File: src/rtl/fifo_pkg.sv
// Shared constants and helpers for the FIFO family.
//   FIFO_DATA_W / FIFO_DEPTH : default word width and entry count
//   clog2()                  : ceiling log2, usable in constant expressions
//   fifo_cnt_w()             : width of count/level ports, enough to hold 0..depth
package fifo_pkg;

  localparam int FIFO_DATA_W = 8;
  localparam int FIFO_DEPTH  = 16;

  function automatic int clog2(input int value);
    int r;
    r = 0;
    while ((1 << r) < value) r++;
    return r;
  endfunction

  // One bit more than the address so a completely full FIFO (== depth) fits.
  function automatic int fifo_cnt_w(input int depth);
    return clog2(depth) + 1;
  endfunction

endpackage

File: src/rtl/fifo_dpram.sv
// DEPTH x DATA_W storage for the FIFO.
//   clk   : write clock
//   we    : write enable, wdata stored at waddr on the rising edge
//   waddr : write address
//   wdata : write data
//   raddr : read address (asynchronous read)
//   rdata : word at raddr, combinational
// Contents are deliberately not reset.
module fifo_dpram
  import fifo_pkg::*;
#(
  parameter int DATA_W = FIFO_DATA_W,
  parameter int DEPTH  = FIFO_DEPTH,
  localparam int AW    = clog2(DEPTH)
) (
  input  logic              clk,
  input  logic              we,
  input  logic [AW-1:0]     waddr,
  input  logic [DATA_W-1:0] wdata,
  input  logic [AW-1:0]     raddr,
  output logic [DATA_W-1:0] rdata
);

  logic [DATA_W-1:0] mem_q [DEPTH];

  always_ff @(posedge clk) begin
    if (we) mem_q[waddr] <= wdata;
  end

  assign rdata = mem_q[raddr];

endmodule

File: src/rtl/fifo_sync_param.sv
// Parameterised single-clock FIFO with registered or first-word-fall-through
// read, programmable almost-full/almost-empty levels, fill count and sticky,
// clearable overflow/underflow flags.
//   clk, rst_n          : clock, asynchronous active-low reset
//   wr, data_in         : write request and data
//   rd                  : read request
//   err_clr             : clears sticky overflow/underflow (a new set wins)
//   af_level, ae_level  : almost-full / almost-empty levels (live compare)
//   data_out            : read data (registered on accepted read, or head word in FWFT)
//   fifo_count          : occupancy 0..DEPTH
//   fifo_full/empty     : occupancy status from the pointers
//   fifo_almost_full    : count >= af_level
//   fifo_almost_empty   : count <= ae_level
//   fifo_overflow       : sticky, write attempted while full
//   fifo_underflow      : sticky, read attempted while empty
module fifo_sync_param
  import fifo_pkg::*;
#(
  parameter int DATA_W = FIFO_DATA_W,
  parameter int DEPTH  = FIFO_DEPTH,
  parameter int FWFT   = 0,
  localparam int CNT_W = fifo_cnt_w(DEPTH)
) (
  input  logic              clk,
  input  logic              rst_n,
  input  logic              wr,
  input  logic              rd,
  input  logic [DATA_W-1:0] data_in,
  input  logic              err_clr,
  input  logic [CNT_W-1:0]  af_level,
  input  logic [CNT_W-1:0]  ae_level,
  output logic [DATA_W-1:0] data_out,
  output logic [CNT_W-1:0]  fifo_count,
  output logic              fifo_full,
  output logic              fifo_empty,
  output logic              fifo_almost_full,
  output logic              fifo_almost_empty,
  output logic              fifo_overflow,
  output logic              fifo_underflow
);

  localparam int AW = clog2(DEPTH);
  localparam logic [AW:0]      PTR_ONE = (AW+1)'(1);
  localparam logic [CNT_W-1:0] CNT_ONE = CNT_W'(1);

  // Pointers carry an extra wrap bit above the memory address.
  logic [AW:0]       wr_ptr_q, wr_ptr_d;
  logic [AW:0]       rd_ptr_q, rd_ptr_d;
  logic [CNT_W-1:0]  count_q, count_d;
  logic              ovf_q, ovf_d;
  logic              unf_q, unf_d;
  logic              wr_acc, rd_acc;
  logic [DATA_W-1:0] head_word;

  // ---- status from registered state ----
  assign fifo_empty = (wr_ptr_q == rd_ptr_q);
  assign fifo_full  = (wr_ptr_q[AW] != rd_ptr_q[AW]) &&
                      (wr_ptr_q[AW-1:0] == rd_ptr_q[AW-1:0]);

  assign wr_acc = wr & ~fifo_full;
  assign rd_acc = rd & ~fifo_empty;

  assign fifo_count        = count_q;
  assign fifo_almost_full  = (count_q >= af_level);
  assign fifo_almost_empty = (count_q <= ae_level);
  assign fifo_overflow     = ovf_q;
  assign fifo_underflow    = unf_q;

  // ---- next state ----
  always_comb begin
    wr_ptr_d = wr_ptr_q;
    rd_ptr_d = rd_ptr_q;
    count_d  = count_q;
    if (wr_acc) wr_ptr_d = wr_ptr_q + PTR_ONE;
    if (rd_acc) rd_ptr_d = rd_ptr_q + PTR_ONE;
    if (wr_acc && !rd_acc)      count_d = count_q + CNT_ONE;
    else if (rd_acc && !wr_acc) count_d = count_q - CNT_ONE;
    // A rejected request in the same cycle as err_clr keeps the flag set.
    ovf_d = (wr & fifo_full)  | (ovf_q & ~err_clr);
    unf_d = (rd & fifo_empty) | (unf_q & ~err_clr);
  end

  // ---- state registers ----
  always_ff @(posedge clk or negedge rst_n) begin
    if (!rst_n) begin
      wr_ptr_q <= '0;
      rd_ptr_q <= '0;
      count_q  <= '0;
      ovf_q    <= 1'b0;
      unf_q    <= 1'b0;
    end else begin
      wr_ptr_q <= wr_ptr_d;
      rd_ptr_q <= rd_ptr_d;
      count_q  <= count_d;
      ovf_q    <= ovf_d;
      unf_q    <= unf_d;
    end
  end

  fifo_dpram #(
    .DATA_W (DATA_W),
    .DEPTH  (DEPTH)
  ) u_mem (
    .clk   (clk),
    .we    (wr_acc),
    .waddr (wr_ptr_q[AW-1:0]),
    .wdata (data_in),
    .raddr (rd_ptr_q[AW-1:0]),
    .rdata (head_word)
  );

  // ---- read data path ----
  generate
    if (FWFT != 0) begin : g_fwft
      // Head word is visible as soon as it is stored; zero while empty.
      assign data_out = fifo_empty ? '0 : head_word;
    end else begin : g_reg
      logic [DATA_W-1:0] dout_q;
      always_ff @(posedge clk or negedge rst_n) begin
        if (!rst_n)      dout_q <= '0;
        else if (rd_acc) dout_q <= head_word;
      end
      assign data_out = dout_q;
    end
  endgenerate

endmodule

File: config.mk
export PLATFORM = ihp-sg13g2
export DESIGN_NAME = fifo_sync_param
export DESIGN_NICKNAME = d
export VERILOG_FILES = /design/src/rtl/fifo_pkg.sv /design/src/rtl/fifo_dpram.sv /design/src/rtl/fifo_sync_param.sv
export SDC_FILE = /design/constraint.sdc
export NUM_CORES = 1
export LEC_CHECK = 0
export BUFFER_PORTS_ARGS = -buffer_cell sg13g2_buf_2
export CORE_MARGIN = 20
export CORE_UTILIZATION = 40
export DETAILED_ROUTE_END_ITERATION = 10
export GPL_TIMING_DRIVEN = 0
export HOLD_SLACK_MARGIN = 0.05
export PLACE_DENSITY_LB_ADDON = 0.05
export SLEW_MARGIN = 30
export SYNTH_ARGS = -nofsm -noshare
export SYNTH_HDL_FRONTEND = slang
export SYNTH_SLANG_ARGS = --single-unit
File: constraint.sdc
create_clock -name clk -period 1.5 [get_ports clk]
set_input_delay 0.15 -clock clk [delete_from_list [all_inputs] [get_ports clk]]
set_output_delay 0.15 -clock clk [all_outputs]
set_load 0.03 [all_outputs]
# Word-level counts from Yosys, hierarchy flattened
# Memories as Yosys holds them, arrays and structs flattened. A register that Yosys moved wholly into a read port is not among the register bits.
# Cells that the tools add are included.
# classes
add_sub_neg	4
mul	0
div_mod_pow	0
n_lt_le_gt_ge	2
eq_ne	3
shifts	0
n_mux	4
bitwise	11
reduce_logical	7
# ops
operator	count
$add A5 B1 Y5 const B	3
$mux W5	2
$and A1 B1 Y1	6
$eq A5 B5 Y1	1
$ge A5 B5 Y1	1
$le A5 B5 Y1	1
$sub A5 B1 Y5 const B	1
$eq A4 B4 Y1	1
$logic_and A1 B1 Y1	3
$logic_not A1 Y1	3
$not A1 Y1	3
$mux W1	2
$or A1 B1 Y1	2
$reduce_bool A2 Y1	1
$ne A1 B1 Y1	1
# word_totals
ff_bits	17
latchBits	0
mem_bits_rw	128
mem_bits_ro	0
inputBits	23
out_inout_bits	19
elab_cells	37
memories	1
# mem_list
memory	words	word_bits	rd	rd_clocked_by_memory_dff	write_ports	line_no	text
u_mem.mem_q	16	8	1	1	1	fifo_dpram.sv:24	logic [DATA_W-1:0] mem_q [DEPTH];

# Longest topological paths before layout
# Gate-level depths: netlist of the first run.
# depth
ltp_word	8
depth_mapped	8
depth_no_buf	6

# By module
# Synthesis of the first run repeated with hierarchy kept, for this count alone.
# hier_totals
cells_unflattened	522
area_unflattened_um2	13362.3
# by_module_without_submodules
module	instances	cells_each	area_each_um2	seq_area_each_um2
fifo_dpram	1	386	10922.1	6270.6
fifo_sync_param	1	136	2440.2	1224.7

# Worst setup path before layout of the first run
# Ideal clock, no wire load.
# synth_timing
path_type	register to register
start	reg rd_ptr_q[2]
end	mem u_mem.mem_q[11][0] (netlist bit)
setup_time_ps	122
t_arrival_ps	1141
required_time_ps	1378
slack_ps	237
path_stages_with_launch	9
path_buffers	3
synth_period_minus_slack_ps	1263
cell_sequence	dfrbpq_1 -> buf_4 -> xnor2_1 -> and4_1 -> buf_2 -> a21oi_1 -> nand2_1 -> buf_2 -> mux2_1
# synth_via
elab_chain_len	6
# synth_lines
element	line_no	text
from (decl)	fifo_sync_param.sv:48	logic [AW:0] rd_ptr_q, rd_ptr_d;
from (signal assigned)	fifo_sync_param.sv:93	rd_ptr_q <= rd_ptr_d;
$eq A4 B4 Y1	fifo_sync_param.sv:58	(wr_ptr_q[AW-1:0] == rd_ptr_q[AW-1:0]);
$logic_and A1 B1 Y1	fifo_sync_param.sv:57	assign fifo_full = (wr_ptr_q[AW] != rd_ptr_q[AW]) &&
$not A1 Y1	fifo_sync_param.sv:60	assign wr_acc = wr & ~fifo_full;
$and A1 B1 Y1	fifo_sync_param.sv:60	
$mux W1	fifo_dpram.sv:27	if (we) mem_q[waddr] <= wdata;
$mux W1 (implied by the code)	fifo_dpram.sv:27	
to (decl)	fifo_dpram.sv:24	
# Every way passes these cells.

# Worst setup path in the final report of the first run
# layout_timing
start	reg rd_ptr_q[2]
end	mem u_mem.mem_q[15][2] (netlist bit)
# Same word-level chain as after synthesis.

==> flow_results.xml, run 1 <==
<?xml version="1.0" encoding="UTF-8"?>
<metrics>
  <group name="setup_path">
    <metric name="endpoint_kind" unit="">register</metric>
    <metric name="r2r.worst_path.cells" unit="">9</metric>
    <metric name="crit_path_max_incr_delay" unit="ns">0.20</metric>
    <metric name="timing_worst_setup_path_type" unit="">reg -&gt; reg</metric>
    <metric name="crit_top_cell" unit="">buf_4</metric>
    <metric name="critPathCapture" unit="">u_mem.mem_q[15][2]</metric>
    <metric name="crit_path_top_delay_cell" unit="">and4_1</metric>
    <metric name="worstPathCellList" unit="">buf_4, xnor2_1, and4_1, buf_8, a21oi_2, nand2_1, buf_2, buf_4, mux2_1</metric>
    <metric name="crit_path_start_kind" unit="">register</metric>
    <metric name="crit_required" unit="ns">1.75</metric>
    <metric name="crit-reg2reg-capture" unit="">u_mem.mem_q[15][2]</metric>
    <metric name="cp_data_arrival_time" unit="ns">1.68</metric>
    <metric name="worst_setup_path_startpoint" unit="">rd_ptr_q[2]</metric>
    <metric name="cp_max_fo" unit="">8</metric>
    <metric name="regToRegSetupSlack" unit="ns">0.07</metric>
    <metric name="regToRegStartpoint" unit="">rd_ptr_q[2]</metric>
  </group>
  <group name="floorplan">
    <metric name="die_y" unit="um">221</metric>
    <metric name="dieArea" unit="um^2">49100</metric>
    <metric name="initial_utilization" unit="%">41.0</metric>
    <metric name="placement_rows" unit="">47</metric>
    <metric name="dieWidth" unit="um">221</metric>
    <metric name="well_tap_count" unit="">0</metric>
    <metric name="io-pin-count" unit="">42</metric>
    <metric name="floorplan.core_area" unit="um^2">32100</metric>
  </group>
  <group name="cts">
    <metric name="cts_tree" unit="">done</metric>
    <metric name="numClockSinks" unit="">153</metric>
    <metric name="htree_num_levels" unit="">5</metric>
    <metric name="cts_root_buf" unit="">buf_8</metric>
    <metric name="clk_latency" unit="ns">0.37</metric>
    <metric name="cts_inserted_buffers" unit="">49</metric>
    <metric name="cts_buffer_depth" unit="">3</metric>
    <metric name="clk_pin_slew" unit="ns">0.03</metric>
  </group>
  <group name="place">
    <metric name="dp_hpwl" unit="um">19000</metric>
    <metric name="count_of_placed_standard_cells_including_taps" unit="">714</metric>
    <metric name="place_congestion" unit="">0.467</metric>
    <metric name="port_buf_inserts" unit="">31</metric>
  </group>
  <group name="timing">
    <metric name="tightest_slew" unit="ns">0.284</metric>
    <metric name="setup_tns" unit="ns">0</metric>
    <metric name="slew_viol_final" unit="">0</metric>
    <metric name="hold-worst-slack" unit="ns">0.0657</metric>
    <metric name="share_of_the_clock_period_used_by_the_worst_path_after_layout" unit="%">95.3</metric>
    <metric name="worst_clock_skew" unit="ns">0.00712</metric>
    <metric name="finalHoldViolCount" unit="">0</metric>
    <metric name="final_worst_path_period_need" unit="ns">1.43</metric>
    <metric name="drv_fanout" unit="">1</metric>
    <metric name="timing.slew.headroom" unit="%">88.7</metric>
    <metric name="grt_setup_unrepaired" unit="">false</metric>
    <metric name="clock.fmax" unit="GHz">0.700</metric>
    <metric name="finalSetupViolCount" unit="">0</metric>
  </group>
  <group name="global_route">
    <metric name="grt_max_degree" unit="">17</metric>
    <metric name="vias_in_the_first_global_route" unit="">5060</metric>
    <metric name="grt_antenna_before_repair" unit="">0</metric>
    <metric name="grt_pass1_wl" unit="um">40000</metric>
    <metric name="gr-total-overflow" unit="">0</metric>
    <metric name="gr-usage-all-layers" unit="%">7.64</metric>
  </group>
  <group name="route">
    <metric name="total_length_of_routed_metal4_wires" unit="um">621</metric>
    <metric name="remaining_drc_errors" unit="">0</metric>
    <metric name="detail_route.iter0.violations" unit="">214</metric>
    <metric name="vias_per_cell" unit="">6.04</metric>
    <metric name="metal3_length" unit="um">12200</metric>
    <metric name="route.vias.total" unit="">4746</metric>
    <metric name="detail-route-antenna-nets" unit="">0</metric>
    <metric name="detail_route.wirelength" unit="um">27300</metric>
    <metric name="drtPass1Iterations" unit="">4</metric>
    <metric name="wirelength_metal2" unit="um">14500</metric>
    <metric name="drt-wirelength-per-cell" unit="um">34.7</metric>
  </group>
  <group name="power">
    <metric name="power_switching" unit="W">0.00436</metric>
    <metric name="irDropWorstVdd" unit="mV">12.2</metric>
    <metric name="cellPowerDensity" unit="nW/um^2">1140</metric>
    <metric name="cellInternalPower" unit="W">0.0144</metric>
    <metric name="power.share.combinational" unit="%">28.2</metric>
    <metric name="clkPwrFrac" unit="%">24.4</metric>
    <metric name="power.static_leakage" unit="nW">1100</metric>
    <metric name="sequentialPowerShare" unit="%">47.4</metric>
    <metric name="sw_frac_of_total" unit="%">23.2</metric>
  </group>
  <group name="synthesis">
    <metric name="yosysWarnings" unit="">1</metric>
    <metric name="syn-cell-area" unit="um^2">13200</metric>
    <metric name="yosysSeqAreaShare" unit="%">56.9</metric>
    <metric name="yosys.area.top_type_share" unit="%">56.9</metric>
    <metric name="post_synth.cell_area_avg" unit="um^2">24.9</metric>
    <metric name="yosysTopAreaCell" unit="">dfrbpq_1</metric>
    <metric name="ys_types" unit="">26</metric>
    <metric name="syn-instance-count" unit="">530</metric>
    <metric name="synth_area_leaders" unit="">dfrbpq_1 57%, mux2_1 18%, mux4_1 9.3%</metric>
    <metric name="synth_seq_cells" unit="">153</metric>
  </group>
  <group name="run">
    <metric name="maxCapViolations" unit="">0</metric>
  </group>
  <group name="final_layout">
    <metric name="fraction_of_final_layout_cells_sized_beyond_drive_strength_1" unit="%">16.7</metric>
    <metric name="layout_overhead_on_the_synthesized_area" unit="%">25.6</metric>
    <metric name="instances_no_fill" unit="">786</metric>
    <metric name="insertedDiodeCount" unit="">0</metric>
    <metric name="layout.nets" unit="">804</metric>
    <metric name="post-route-util" unit="%">51.5</metric>
  </group>
  <group name="hold_path">
    <metric name="min_path_type" unit="">in -&gt; reg</metric>
  </group>
  <group name="run_status">
    <metric name="violations" unit="">max-fanout violations</metric>
    <metric name="outcome" unit="">finished with violations</metric>
  </group>
</metrics>
-- placed cells by master (no fill, tap or decap), types with 6 or more instances in the layout --
master	count
xnor2_1	16
buf_16	16
mux2_1	133
nand2b_1	6
nand4_1	7
buf_8	44
mux4_1	32
o21ai_1	9
nor2b_1	9
dlygate4sd3_1	6
nand2_1	16
tiehi	128
a21o_1	9
inv_1	16
nor2_1	15
a22oi_1	20
buf_2	43
dfrbpq_1	151
buf_4	19
buf_1	50
a21oi_1	11
-- Yosys cell counts --
| library cell | count |
|---|---|
| nor2_1 | 17 |
| a221oi_1 | 3 |
| a22oi_1 | 20 |
| nor2b_1 | 11 |
| a21oi_1 | 12 |
| buf_4 | 7 |
| xnor2_1 | 16 |
| dfrbpq_1 | 153 |
| inv_1 | 10 |
| tiehi | 1 |
| mux2_1 | 133 |
| mux4_1 | 32 |
| xor2_1 | 4 |
| o21ai_1 | 9 |
| buf_8 | 1 |
| a21o_1 | 9 |
| nand2b_1 | 6 |
| or2_1 | 1 |
| and2_1 | 5 |
| nand3_1 | 2 |
| buf_1 | 29 |
| nand2_1 | 17 |
| buf_2 | 19 |
| and4_1 | 3 |
| nor3_1 | 3 |
| nand4_1 | 7 |
-- worst min path at each step --
| stage | startpoint | endpoint | cells past startpoint |
|---|---|---|---|
| floorplan | rst_n | data_out[0] | 0 |
| finish | data_in[0] | u_mem.mem_q[2][0] | 2 |
| detailed placement | rd_ptr_q[4] | rd_ptr_q[4] | 1 |
| global placement | data_out[7] | data_out[7] | 1 |
| global route | data_in[2] | u_mem.mem_q[1][2] | 2 |
| CTS | data_in[0] | u_mem.mem_q[2][0] | 2 |
-- power groups by stage --
stage	logic [W]	clock network, W	registers, W
after floorplan	0.00365	0	0.00885
after global placement	0.00485	0	0.00887
after CTS	0.00519	0.00463	0.00890
after global routing	0.00570	0.00482	0.00907
final	0.00530	0.00458	0.00891
after detailed placement	0.00499	0	0.00894
-- worst max-delay path, delay by kind of cell (launching register included) --
kind                   cells  cell delay (ns)
AO/OA/AOI/OAI              1             0.12
XOR/XNOR                   1             0.11
buffers and inverters      4             0.47
flip-flops                 1             0.17
multiplexers               1             0.18
AND/OR/NAND/NOR            2             0.26
-- cell families (layout without fill, tap and decap cells) --
logic type,Yosys count,in the layout,share of synthesized area (%)
compound gates,53,53,4.29
simple gates,72,72,4.71
flops,153,153,56.9
mux,165,165,27.6
xor+xnor,20,20,2.20
other cells,1,128,0.0551
buf+inv,66,195,4.27
-- what timing repair did --
item	4_1_cts	5_1_grt
setup endpoints to repair	87	111
resized for setup	30	21
hold endpoints to repair	10	0
hold buffers	6	0
setup buffers	2	10
pin swaps	2	7
-- sequential cells by signal (all words and copies together), names as in the netlist --
signal	cells
fifo_underflow	1
fifo_overflow	1
u_mem.mem_q	128
rd_ptr_q	5
fifo_count	5
data_out	8
wr_ptr_q	5
-- routing by layer --
| layer | track usage [%] | share of wire [%] | vias up |
|---|---|---|---|
| Metal2 | 18.9 | 53 | 2207 |
| Metal5 | 0 | 0 | - |
| Metal3 | 12.2 | 45 | 82 |
| Metal1 | - | - | 2457 |
| Metal4 | 0.163 | 2.3 | 0 |
-- metrics by stage --
| step | cell area [um^2] | worst slack (ns) | total power [W] |
|---|---|---|---|
| 6_report | 16500 | 0.0704 | 0.0188 |
| 5_1_grt | 16500 | 0.0000977 | 0.0196 |
| 4_1_cts | 16400 | 0.00275 | 0.0187 |
| 3_5_place_dp | 14600 | -0.675 | 0.0139 |
| 3_3_place_gp | 14400 | -0.217 | 0.0137 |
| 2_1_floorplan | 14100 | 0.237 | 0.0125 |
-- layout make-up --
cell class | count | area, um^2
multi-input cells | 310 | 5130
clock buffers | 49 | 1500
inverters | 10 | 59.9
clock inverters | 7 | 38.1
repair buffers | 75 | 813
fillers | 1712 | 15600
tie cells | 128 | 929
plain buffers | 54 | 573
flip-flops and latches | 153 | 7500
Power figures use the tool's default switching activity.
==> run 2, diff against run 1 <==
--- a/config.mk
+++ b/config.mk
@@ -6,6 +6,7 @@
 export NUM_CORES = 1
 export LEC_CHECK = 0
 export BUFFER_PORTS_ARGS = -buffer_cell sg13g2_buf_2
+export CORE_ASPECT_RATIO = 1.25
 export CORE_MARGIN = 20
 export CORE_UTILIZATION = 40
 export DETAILED_ROUTE_END_ITERATION = 10
==> run 2 against run 1 <==
The flow still finishes with violations (max-fanout violations). Register-to-register slack barely moved. Maximum frequency fell by 0.40%. Via count fell by 2.3%. Critical path depth fell by 3. Sequential cell count did not move. Final cell count fell by 0.38%. Clock power barely moved. Setup slack got worse by 0.0058 ns. Critical endpoint is now fifo_empty.
==> flow_results.xml, run 2 (synthesized netlist as in run 1, its figures left out) <==
<?xml version="1.0" encoding="UTF-8"?>
<metrics>
  <group name="run_status">
    <metric name="outcome" unit="">finished with violations</metric>
    <metric name="violations" unit="">max-fanout violations</metric>
  </group>
  <group name="hold_path">
    <metric name="min_path_type" unit="">in -&gt; reg</metric>
    <metric name="hold_path_origin" unit="">data_in[2]</metric>
    <metric name="timing.hold.worst_endpoint" unit="">u_mem.mem_q[1][2]</metric>
    <metric name="holdPathStages" unit="">2</metric>
  </group>
  <group name="floorplan">
    <metric name="placement_rows" unit="">52</metric>
    <metric name="initial_utilization" unit="%">41.4</metric>
    <metric name="well_tap_count" unit="">0</metric>
    <metric name="dieArea" unit="um^2">49100</metric>
    <metric name="die_y" unit="um">243</metric>
    <metric name="io-pin-count" unit="">42</metric>
    <metric name="floorplan.core_area" unit="um^2">31800</metric>
    <metric name="dieWidth" unit="um">202</metric>
  </group>
  <group name="cts">
    <metric name="cts_buffer_depth" unit="">3</metric>
    <metric name="clk_latency" unit="ns">0.38</metric>
    <metric name="htree_num_levels" unit="">5</metric>
    <metric name="cts_root_buf" unit="">buf_8</metric>
    <metric name="cts_inserted_buffers" unit="">49</metric>
    <metric name="cts_tree" unit="">done</metric>
    <metric name="numClockSinks" unit="">153</metric>
    <metric name="clk_pin_slew" unit="ns">0.03</metric>
  </group>
  <group name="timing">
    <metric name="worst_clock_skew" unit="ns">0.0118</metric>
    <metric name="tightest_slew" unit="ns">0.356</metric>
    <metric name="finalHoldViolCount" unit="">0</metric>
    <metric name="timing.slew.headroom" unit="%">85.8</metric>
    <metric name="clock.fmax" unit="GHz">0.697</metric>
    <metric name="post-route-worst-setup-slack" unit="ns">0.0647</metric>
    <metric name="finalSetupViolCount" unit="">0</metric>
    <metric name="final_worst_path_period_need" unit="ns">1.44</metric>
    <metric name="setup_tns" unit="ns">0</metric>
    <metric name="drv_fanout" unit="">1</metric>
    <metric name="slew_viol_final" unit="">0</metric>
    <metric name="share_of_the_clock_period_used_by_the_worst_path_after_layout" unit="%">95.7</metric>
    <metric name="hold-worst-slack" unit="ns">0.0730</metric>
  </group>
  <group name="route">
    <metric name="drtPass1Iterations" unit="">4</metric>
    <metric name="drt-wirelength-per-cell" unit="um">33.4</metric>
    <metric name="detail_route.wirelength" unit="um">26100</metric>
    <metric name="detail-route-antenna-nets" unit="">0</metric>
    <metric name="route.vias.total" unit="">4638</metric>
    <metric name="remaining_drc_errors" unit="">0</metric>
    <metric name="vias_per_cell" unit="">5.92</metric>
    <metric name="detail_route.iter0.violations" unit="">131</metric>
  </group>
  <group name="setup_path">
    <metric name="cp_max_fo" unit="">6</metric>
    <metric name="crit_required" unit="ns">1.35</metric>
    <metric name="crit-reg2reg-capture" unit="">fifo_underflow</metric>
    <metric name="r2r.worst_path.cells" unit="">8</metric>
    <metric name="regToRegStartpoint" unit="">wr_ptr_q[0]</metric>
    <metric name="endpoint_kind" unit="">output pin</metric>
    <metric name="timing_worst_setup_path_type" unit="">reg -&gt; out</metric>
    <metric name="regToRegSetupSlack" unit="ns">0.08</metric>
    <metric name="worst_setup_path_startpoint" unit="">wr_ptr_q[0]</metric>
    <metric name="crit_path_start_kind" unit="">register</metric>
    <metric name="cp_data_arrival_time" unit="ns">1.29</metric>
  </group>
  <group name="final_layout">
    <metric name="layout_commonest_cell" unit="">dfrbpq_1</metric>
    <metric name="layout_overhead_on_the_synthesized_area" unit="%">25.9</metric>
    <metric name="instances_no_fill" unit="">783</metric>
    <metric name="largest_register_ff_count" unit="">128</metric>
    <metric name="most-common-layout-cells" unit="">150 x dfrbpq_1, 133 x mux2_1, 128 x tiehi</metric>
    <metric name="regMostFlops" unit="">u_mem.mem_q</metric>
    <metric name="layout.nets" unit="">801</metric>
    <metric name="fraction_of_final_layout_cells_sized_beyond_drive_strength_1" unit="%">16.9</metric>
    <metric name="insertedDiodeCount" unit="">0</metric>
  </group>
  <group name="power">
    <metric name="totalPowerFinal" unit="W">0.0188</metric>
    <metric name="cellPowerDensity" unit="nW/um^2">1130</metric>
    <metric name="irDropWorstVdd" unit="mV">12.6</metric>
    <metric name="power.static_leakage" unit="nW">1080</metric>
  </group>
  <group name="run">
    <metric name="maxCapViolations" unit="">0</metric>
  </group>
  <group name="place">
    <metric name="place_congestion" unit="">0.527</metric>
    <metric name="count_of_placed_standard_cells_including_taps" unit="">714</metric>
    <metric name="port_buf_inserts" unit="">31</metric>
    <metric name="dp_hpwl" unit="um">18900</metric>
    <metric name="preCtsSetupSlack" unit="ns">-0.632</metric>
  </group>
  <group name="global_route">
    <metric name="gr-total-overflow" unit="">0</metric>
    <metric name="grt_pass1_wl" unit="um">39100</metric>
    <metric name="grt_antenna_before_repair" unit="">0</metric>
    <metric name="grt_max_degree" unit="">17</metric>
    <metric name="gr-usage-all-layers" unit="%">7.30</metric>
    <metric name="vias_in_the_first_global_route" unit="">5209</metric>
  </group>
</metrics>
## run 2: report_power, final
part	internal, W	switching (W)
Combinational	0.00302	0.00223
Sequential	0.00823	0.000690
Clock	0.00317	0.00141
## run 2: worst max-delay path by stage
| stage | to | slack (ns) | depth (start not counted) |
|---|---|---|---|
| CTS | u_mem.mem_q[15][4] | 0.005 | 9 |
| floorplan | u_mem.mem_q[11][0] | 0.24 | 8 |
| finish | fifo_empty | 0.06 | 6 |
| detailed placement | data_out[1] | -0.63 | 8 |
| global placement | data_out[4] | -0.15 | 6 |
| global route | fifo_empty | -0.003 | 6 |
## run 2: per-layer routing
layer	wire length (um)	vias to the layer above	track usage [%]
Metal4	404	2	0
Metal2	13700	2144	17.9
Metal3	12000	45	12.0
Metal5	4	-	0
Metal1	-	2447	-
## run 2: cell type report
class                   count  area [um^2]
plain buffers              53          582
flip-flops and latches    153         7500
multi-input cells         310         5130
repair buffers             73          831
inverters                  10         59.9
tie cells                 128          929
clock buffers              49         1500
fillers                  1676        15200
clock inverters             7         38.1
## run 2: through the flow
stage               util [%]  cell area, um^2
finish                  52.1            16600
global route            52.1            16600
CTS                     51.5            16400
detailed placement      45.8            14600
global placement        45.2            14400
floorplan                  -            14100
## run 2: worst max-delay path: stages (launching register included)
cell	delay (ns)
dfrbpq_1	0.17
buf_4	0.10
xnor2_1	0.13
nand4_1	0.18
buf_2	0.14
nor2_2	0.09
buf_8	0.10
## run 2: repair_timing
action	4_1_cts	5_1_grt
endpoints found under the setup margin	83	83
setup buffers	4	4
hold buffers	8	0
hold endpoints to repair	23	0
pin swaps	2	7
resized for setup	25	33
==> run 3, diff against run 2 <==
--- a/config.mk
+++ b/config.mk
@@ -12,6 +12,7 @@
 export DETAILED_ROUTE_END_ITERATION = 10
 export GPL_TIMING_DRIVEN = 0
 export HOLD_SLACK_MARGIN = 0.05
+export MAX_ROUTING_LAYER = Metal4
 export PLACE_DENSITY_LB_ADDON = 0.05
 export SLEW_MARGIN = 30
 export SYNTH_ARGS = -nofsm -noshare
==> run 3 against run 2 <==
The run still ends with max-fanout violations unresolved. Register-to-register slack about the same. Sequential share of layout area barely moved. Critical path depth did not move.
==> flow_results.xml, run 3 (synthesized netlist as in run 1, its figures left out) <==
<?xml version="1.0" encoding="UTF-8"?>
<metrics>
  <group name="run_status">
    <metric name="outcome" unit="">finished with violations</metric>
    <metric name="violations" unit="">max-fanout violations</metric>
  </group>
  <group name="cts">
    <metric name="htree_num_levels" unit="">5</metric>
    <metric name="cts_tree" unit="">done</metric>
    <metric name="cts_buffer_depth" unit="">3</metric>
    <metric name="numClockSinks" unit="">153</metric>
    <metric name="cts_inserted_buffers" unit="">49</metric>
    <metric name="cts_root_buf" unit="">buf_8</metric>
    <metric name="clk_latency" unit="ns">0.38</metric>
    <metric name="clk_pin_slew" unit="ns">0.03</metric>
  </group>
  <group name="route">
    <metric name="wirelength_metal2" unit="um">13500</metric>
    <metric name="detail_route.iter0.violations" unit="">140</metric>
    <metric name="drt-wirelength-per-cell" unit="um">33.4</metric>
    <metric name="metal3_length" unit="um">12000</metric>
    <metric name="route.vias.total" unit="">4637</metric>
    <metric name="detail_route.wirelength" unit="um">26100</metric>
    <metric name="total_length_of_routed_metal4_wires" unit="um">584</metric>
    <metric name="remaining_drc_errors" unit="">0</metric>
    <metric name="vias_per_cell" unit="">5.92</metric>
    <metric name="drtPass1Iterations" unit="">4</metric>
    <metric name="detail-route-antenna-nets" unit="">0</metric>
  </group>
  <group name="setup_path">
    <metric name="worstPathCellList" unit="">buf_4, xnor2_1, nand4_1, buf_2, nor2_2, buf_8</metric>
    <metric name="cp_max_fo" unit="">6</metric>
    <metric name="crit_required" unit="ns">1.35</metric>
    <metric name="worst_setup_path_startpoint" unit="">wr_ptr_q[0]</metric>
    <metric name="delay_heaviest_family_cp" unit="">buffers and inverters</metric>
    <metric name="crit_path_max_incr_delay" unit="ns">0.19</metric>
    <metric name="crit_path_top_delay_cell" unit="">nand4_1</metric>
    <metric name="endpoint_kind" unit="">output pin</metric>
    <metric name="timing_worst_setup_path_type" unit="">reg -&gt; out</metric>
    <metric name="crit_path_start_kind" unit="">register</metric>
    <metric name="cp_data_arrival_time" unit="ns">1.30</metric>
    <metric name="regToRegStartpoint" unit="">rd_ptr_q[2]</metric>
    <metric name="cp_num_buf_inv" unit="">3</metric>
  </group>
  <group name="power">
    <metric name="power.static_leakage" unit="nW">1080</metric>
    <metric name="cellPowerDensity" unit="nW/um^2">1130</metric>
    <metric name="irDropWorstVdd" unit="mV">9.48</metric>
  </group>
  <group name="global_route">
    <metric name="vias_in_the_first_global_route" unit="">5237</metric>
    <metric name="grt_antenna_before_repair" unit="">0</metric>
    <metric name="grt_max_degree" unit="">17</metric>
    <metric name="gr-total-overflow" unit="">0</metric>
    <metric name="grt_pass1_wl" unit="um">39200</metric>
    <metric name="gr-usage-all-layers" unit="%">10.2</metric>
  </group>
  <group name="place">
    <metric name="port_buf_inserts" unit="">31</metric>
    <metric name="place_congestion" unit="">0.653</metric>
    <metric name="dp_hpwl" unit="um">18900</metric>
    <metric name="placedInstanceArea" unit="um^2">14600</metric>
  </group>
  <group name="final_layout">
    <metric name="regMostFlops" unit="">u_mem.mem_q</metric>
    <metric name="insertedDiodeCount" unit="">0</metric>
    <metric name="post-route-cell-area" unit="um^2">16600</metric>
    <metric name="post-route-util" unit="%">52.1</metric>
    <metric name="layout_overhead_on_the_synthesized_area" unit="%">25.7</metric>
    <metric name="fraction_of_final_layout_cells_sized_beyond_drive_strength_1" unit="%">16.9</metric>
    <metric name="layout.nets" unit="">801</metric>
    <metric name="most-common-layout-cells" unit="">150 x dfrbpq_1, 133 x mux2_1, 128 x tiehi</metric>
    <metric name="layout_commonest_cell" unit="">dfrbpq_1</metric>
    <metric name="largest_register_ff_count" unit="">128</metric>
  </group>
  <group name="timing">
    <metric name="tightest_slew" unit="ns">0.353</metric>
    <metric name="drv_fanout" unit="">1</metric>
    <metric name="final_worst_path_period_need" unit="ns">1.45</metric>
    <metric name="worst_clock_skew" unit="ns">0.0109</metric>
    <metric name="slew_viol_final" unit="">0</metric>
    <metric name="share_of_the_clock_period_used_by_the_worst_path_after_layout" unit="%">96.4</metric>
    <metric name="finalHoldViolCount" unit="">0</metric>
    <metric name="finalSetupViolCount" unit="">0</metric>
    <metric name="setup_tns" unit="ns">0</metric>
    <metric name="clock.fmax" unit="GHz">0.692</metric>
    <metric name="timing.slew.headroom" unit="%">85.9</metric>
  </group>
  <group name="floorplan">
    <metric name="dieArea" unit="um^2">49100</metric>
    <metric name="dieWidth" unit="um">202</metric>
    <metric name="well_tap_count" unit="">0</metric>
    <metric name="die_y" unit="um">243</metric>
    <metric name="placement_rows" unit="">52</metric>
    <metric name="floorplan.core_area" unit="um^2">31800</metric>
    <metric name="initial_utilization" unit="%">41.4</metric>
    <metric name="io-pin-count" unit="">42</metric>
  </group>
  <group name="hold_path">
    <metric name="hold_path_origin" unit="">data_in[2]</metric>
    <metric name="min_path_type" unit="">in -&gt; reg</metric>
  </group>
  <group name="run">
    <metric name="maxCapViolations" unit="">0</metric>
  </group>
</metrics>
[run 3: area by class of cell]
cell class / instances / area (um^2)
Fill cell: 1677 / 15200
Clock inverter: 7 / 38.1
Clock buffer: 49 / 1500
Multi-Input combinational cell: 310 / 5130
Tie cell: 128 / 929
Timing Repair Buffer: 73 / 831
Inverter: 10 / 59.9
Sequential cell: 153 / 7500
Buffer: 53 / 564
[run 3: power by group]
group          total (W)  internal, W  switching [W]
Clock            0.00459      0.00317        0.00142
Combinational    0.00523      0.00301        0.00222
Sequential       0.00892      0.00823       0.000691
Total             0.0187       0.0144        0.00433
[run 3: worst register-to-register path, delay by kind of cell (launching register included)]
kind / cells / stage delay, ns
XOR/XNOR: 1 / 0.12
flip-flops: 1 / 0.17
multiplexers: 1 / 0.19
AND/OR/NAND/NOR: 3 / 0.35
buffers and inverters: 4 / 0.49
[run 3: through the flow]
stage | worst slack (ns) | hold WS, ns | total power [W] | instances
after floorplan | 0.237 | 0.247 | 0.0125 | 657
after global placement | -0.152 | 0.298 | 0.0137 | 688
after detailed placement | -0.632 | 0.300 | 0.0139 | 714
after CTS | 0.00518 | 0.0626 | 0.0187 | 782
after global routing | -0.00365 | 0.0677 | 0.0196 | 783
final | 0.0547 | 0.0717 | 0.0187 | 783
[run 3: routing by layer]
layer	global-route usage (%)	part of all wire (%)
Metal2	17.7	52
Metal5	-	0
Metal3	12.0	46
Metal4	0.200	2.2
[run 3: worst paths after layout]
path	cells past startpoint	slack [ns]	to
min in group asynchronous	2	0.10	wr_ptr_q[4]
hold / removal	2	0.07	u_mem.mem_q[1][2]
setup / recovery	6	0.05	fifo_empty
max in group asynchronous	4	0.79	wr_ptr_q[2]
setup reg to reg	9	0.07	u_mem.mem_q[2][7]
hold reg to reg	1	0.29	fifo_count[1]
[run 3: what timing repair did]
item                                   CTS  global route
setup buffers                            4             4
pin swaps                                2             6
setup endpoints to repair               83            85
endpoints found under the hold margin   23             0
hold buffers                             8             0
gates resized for setup                 25            31
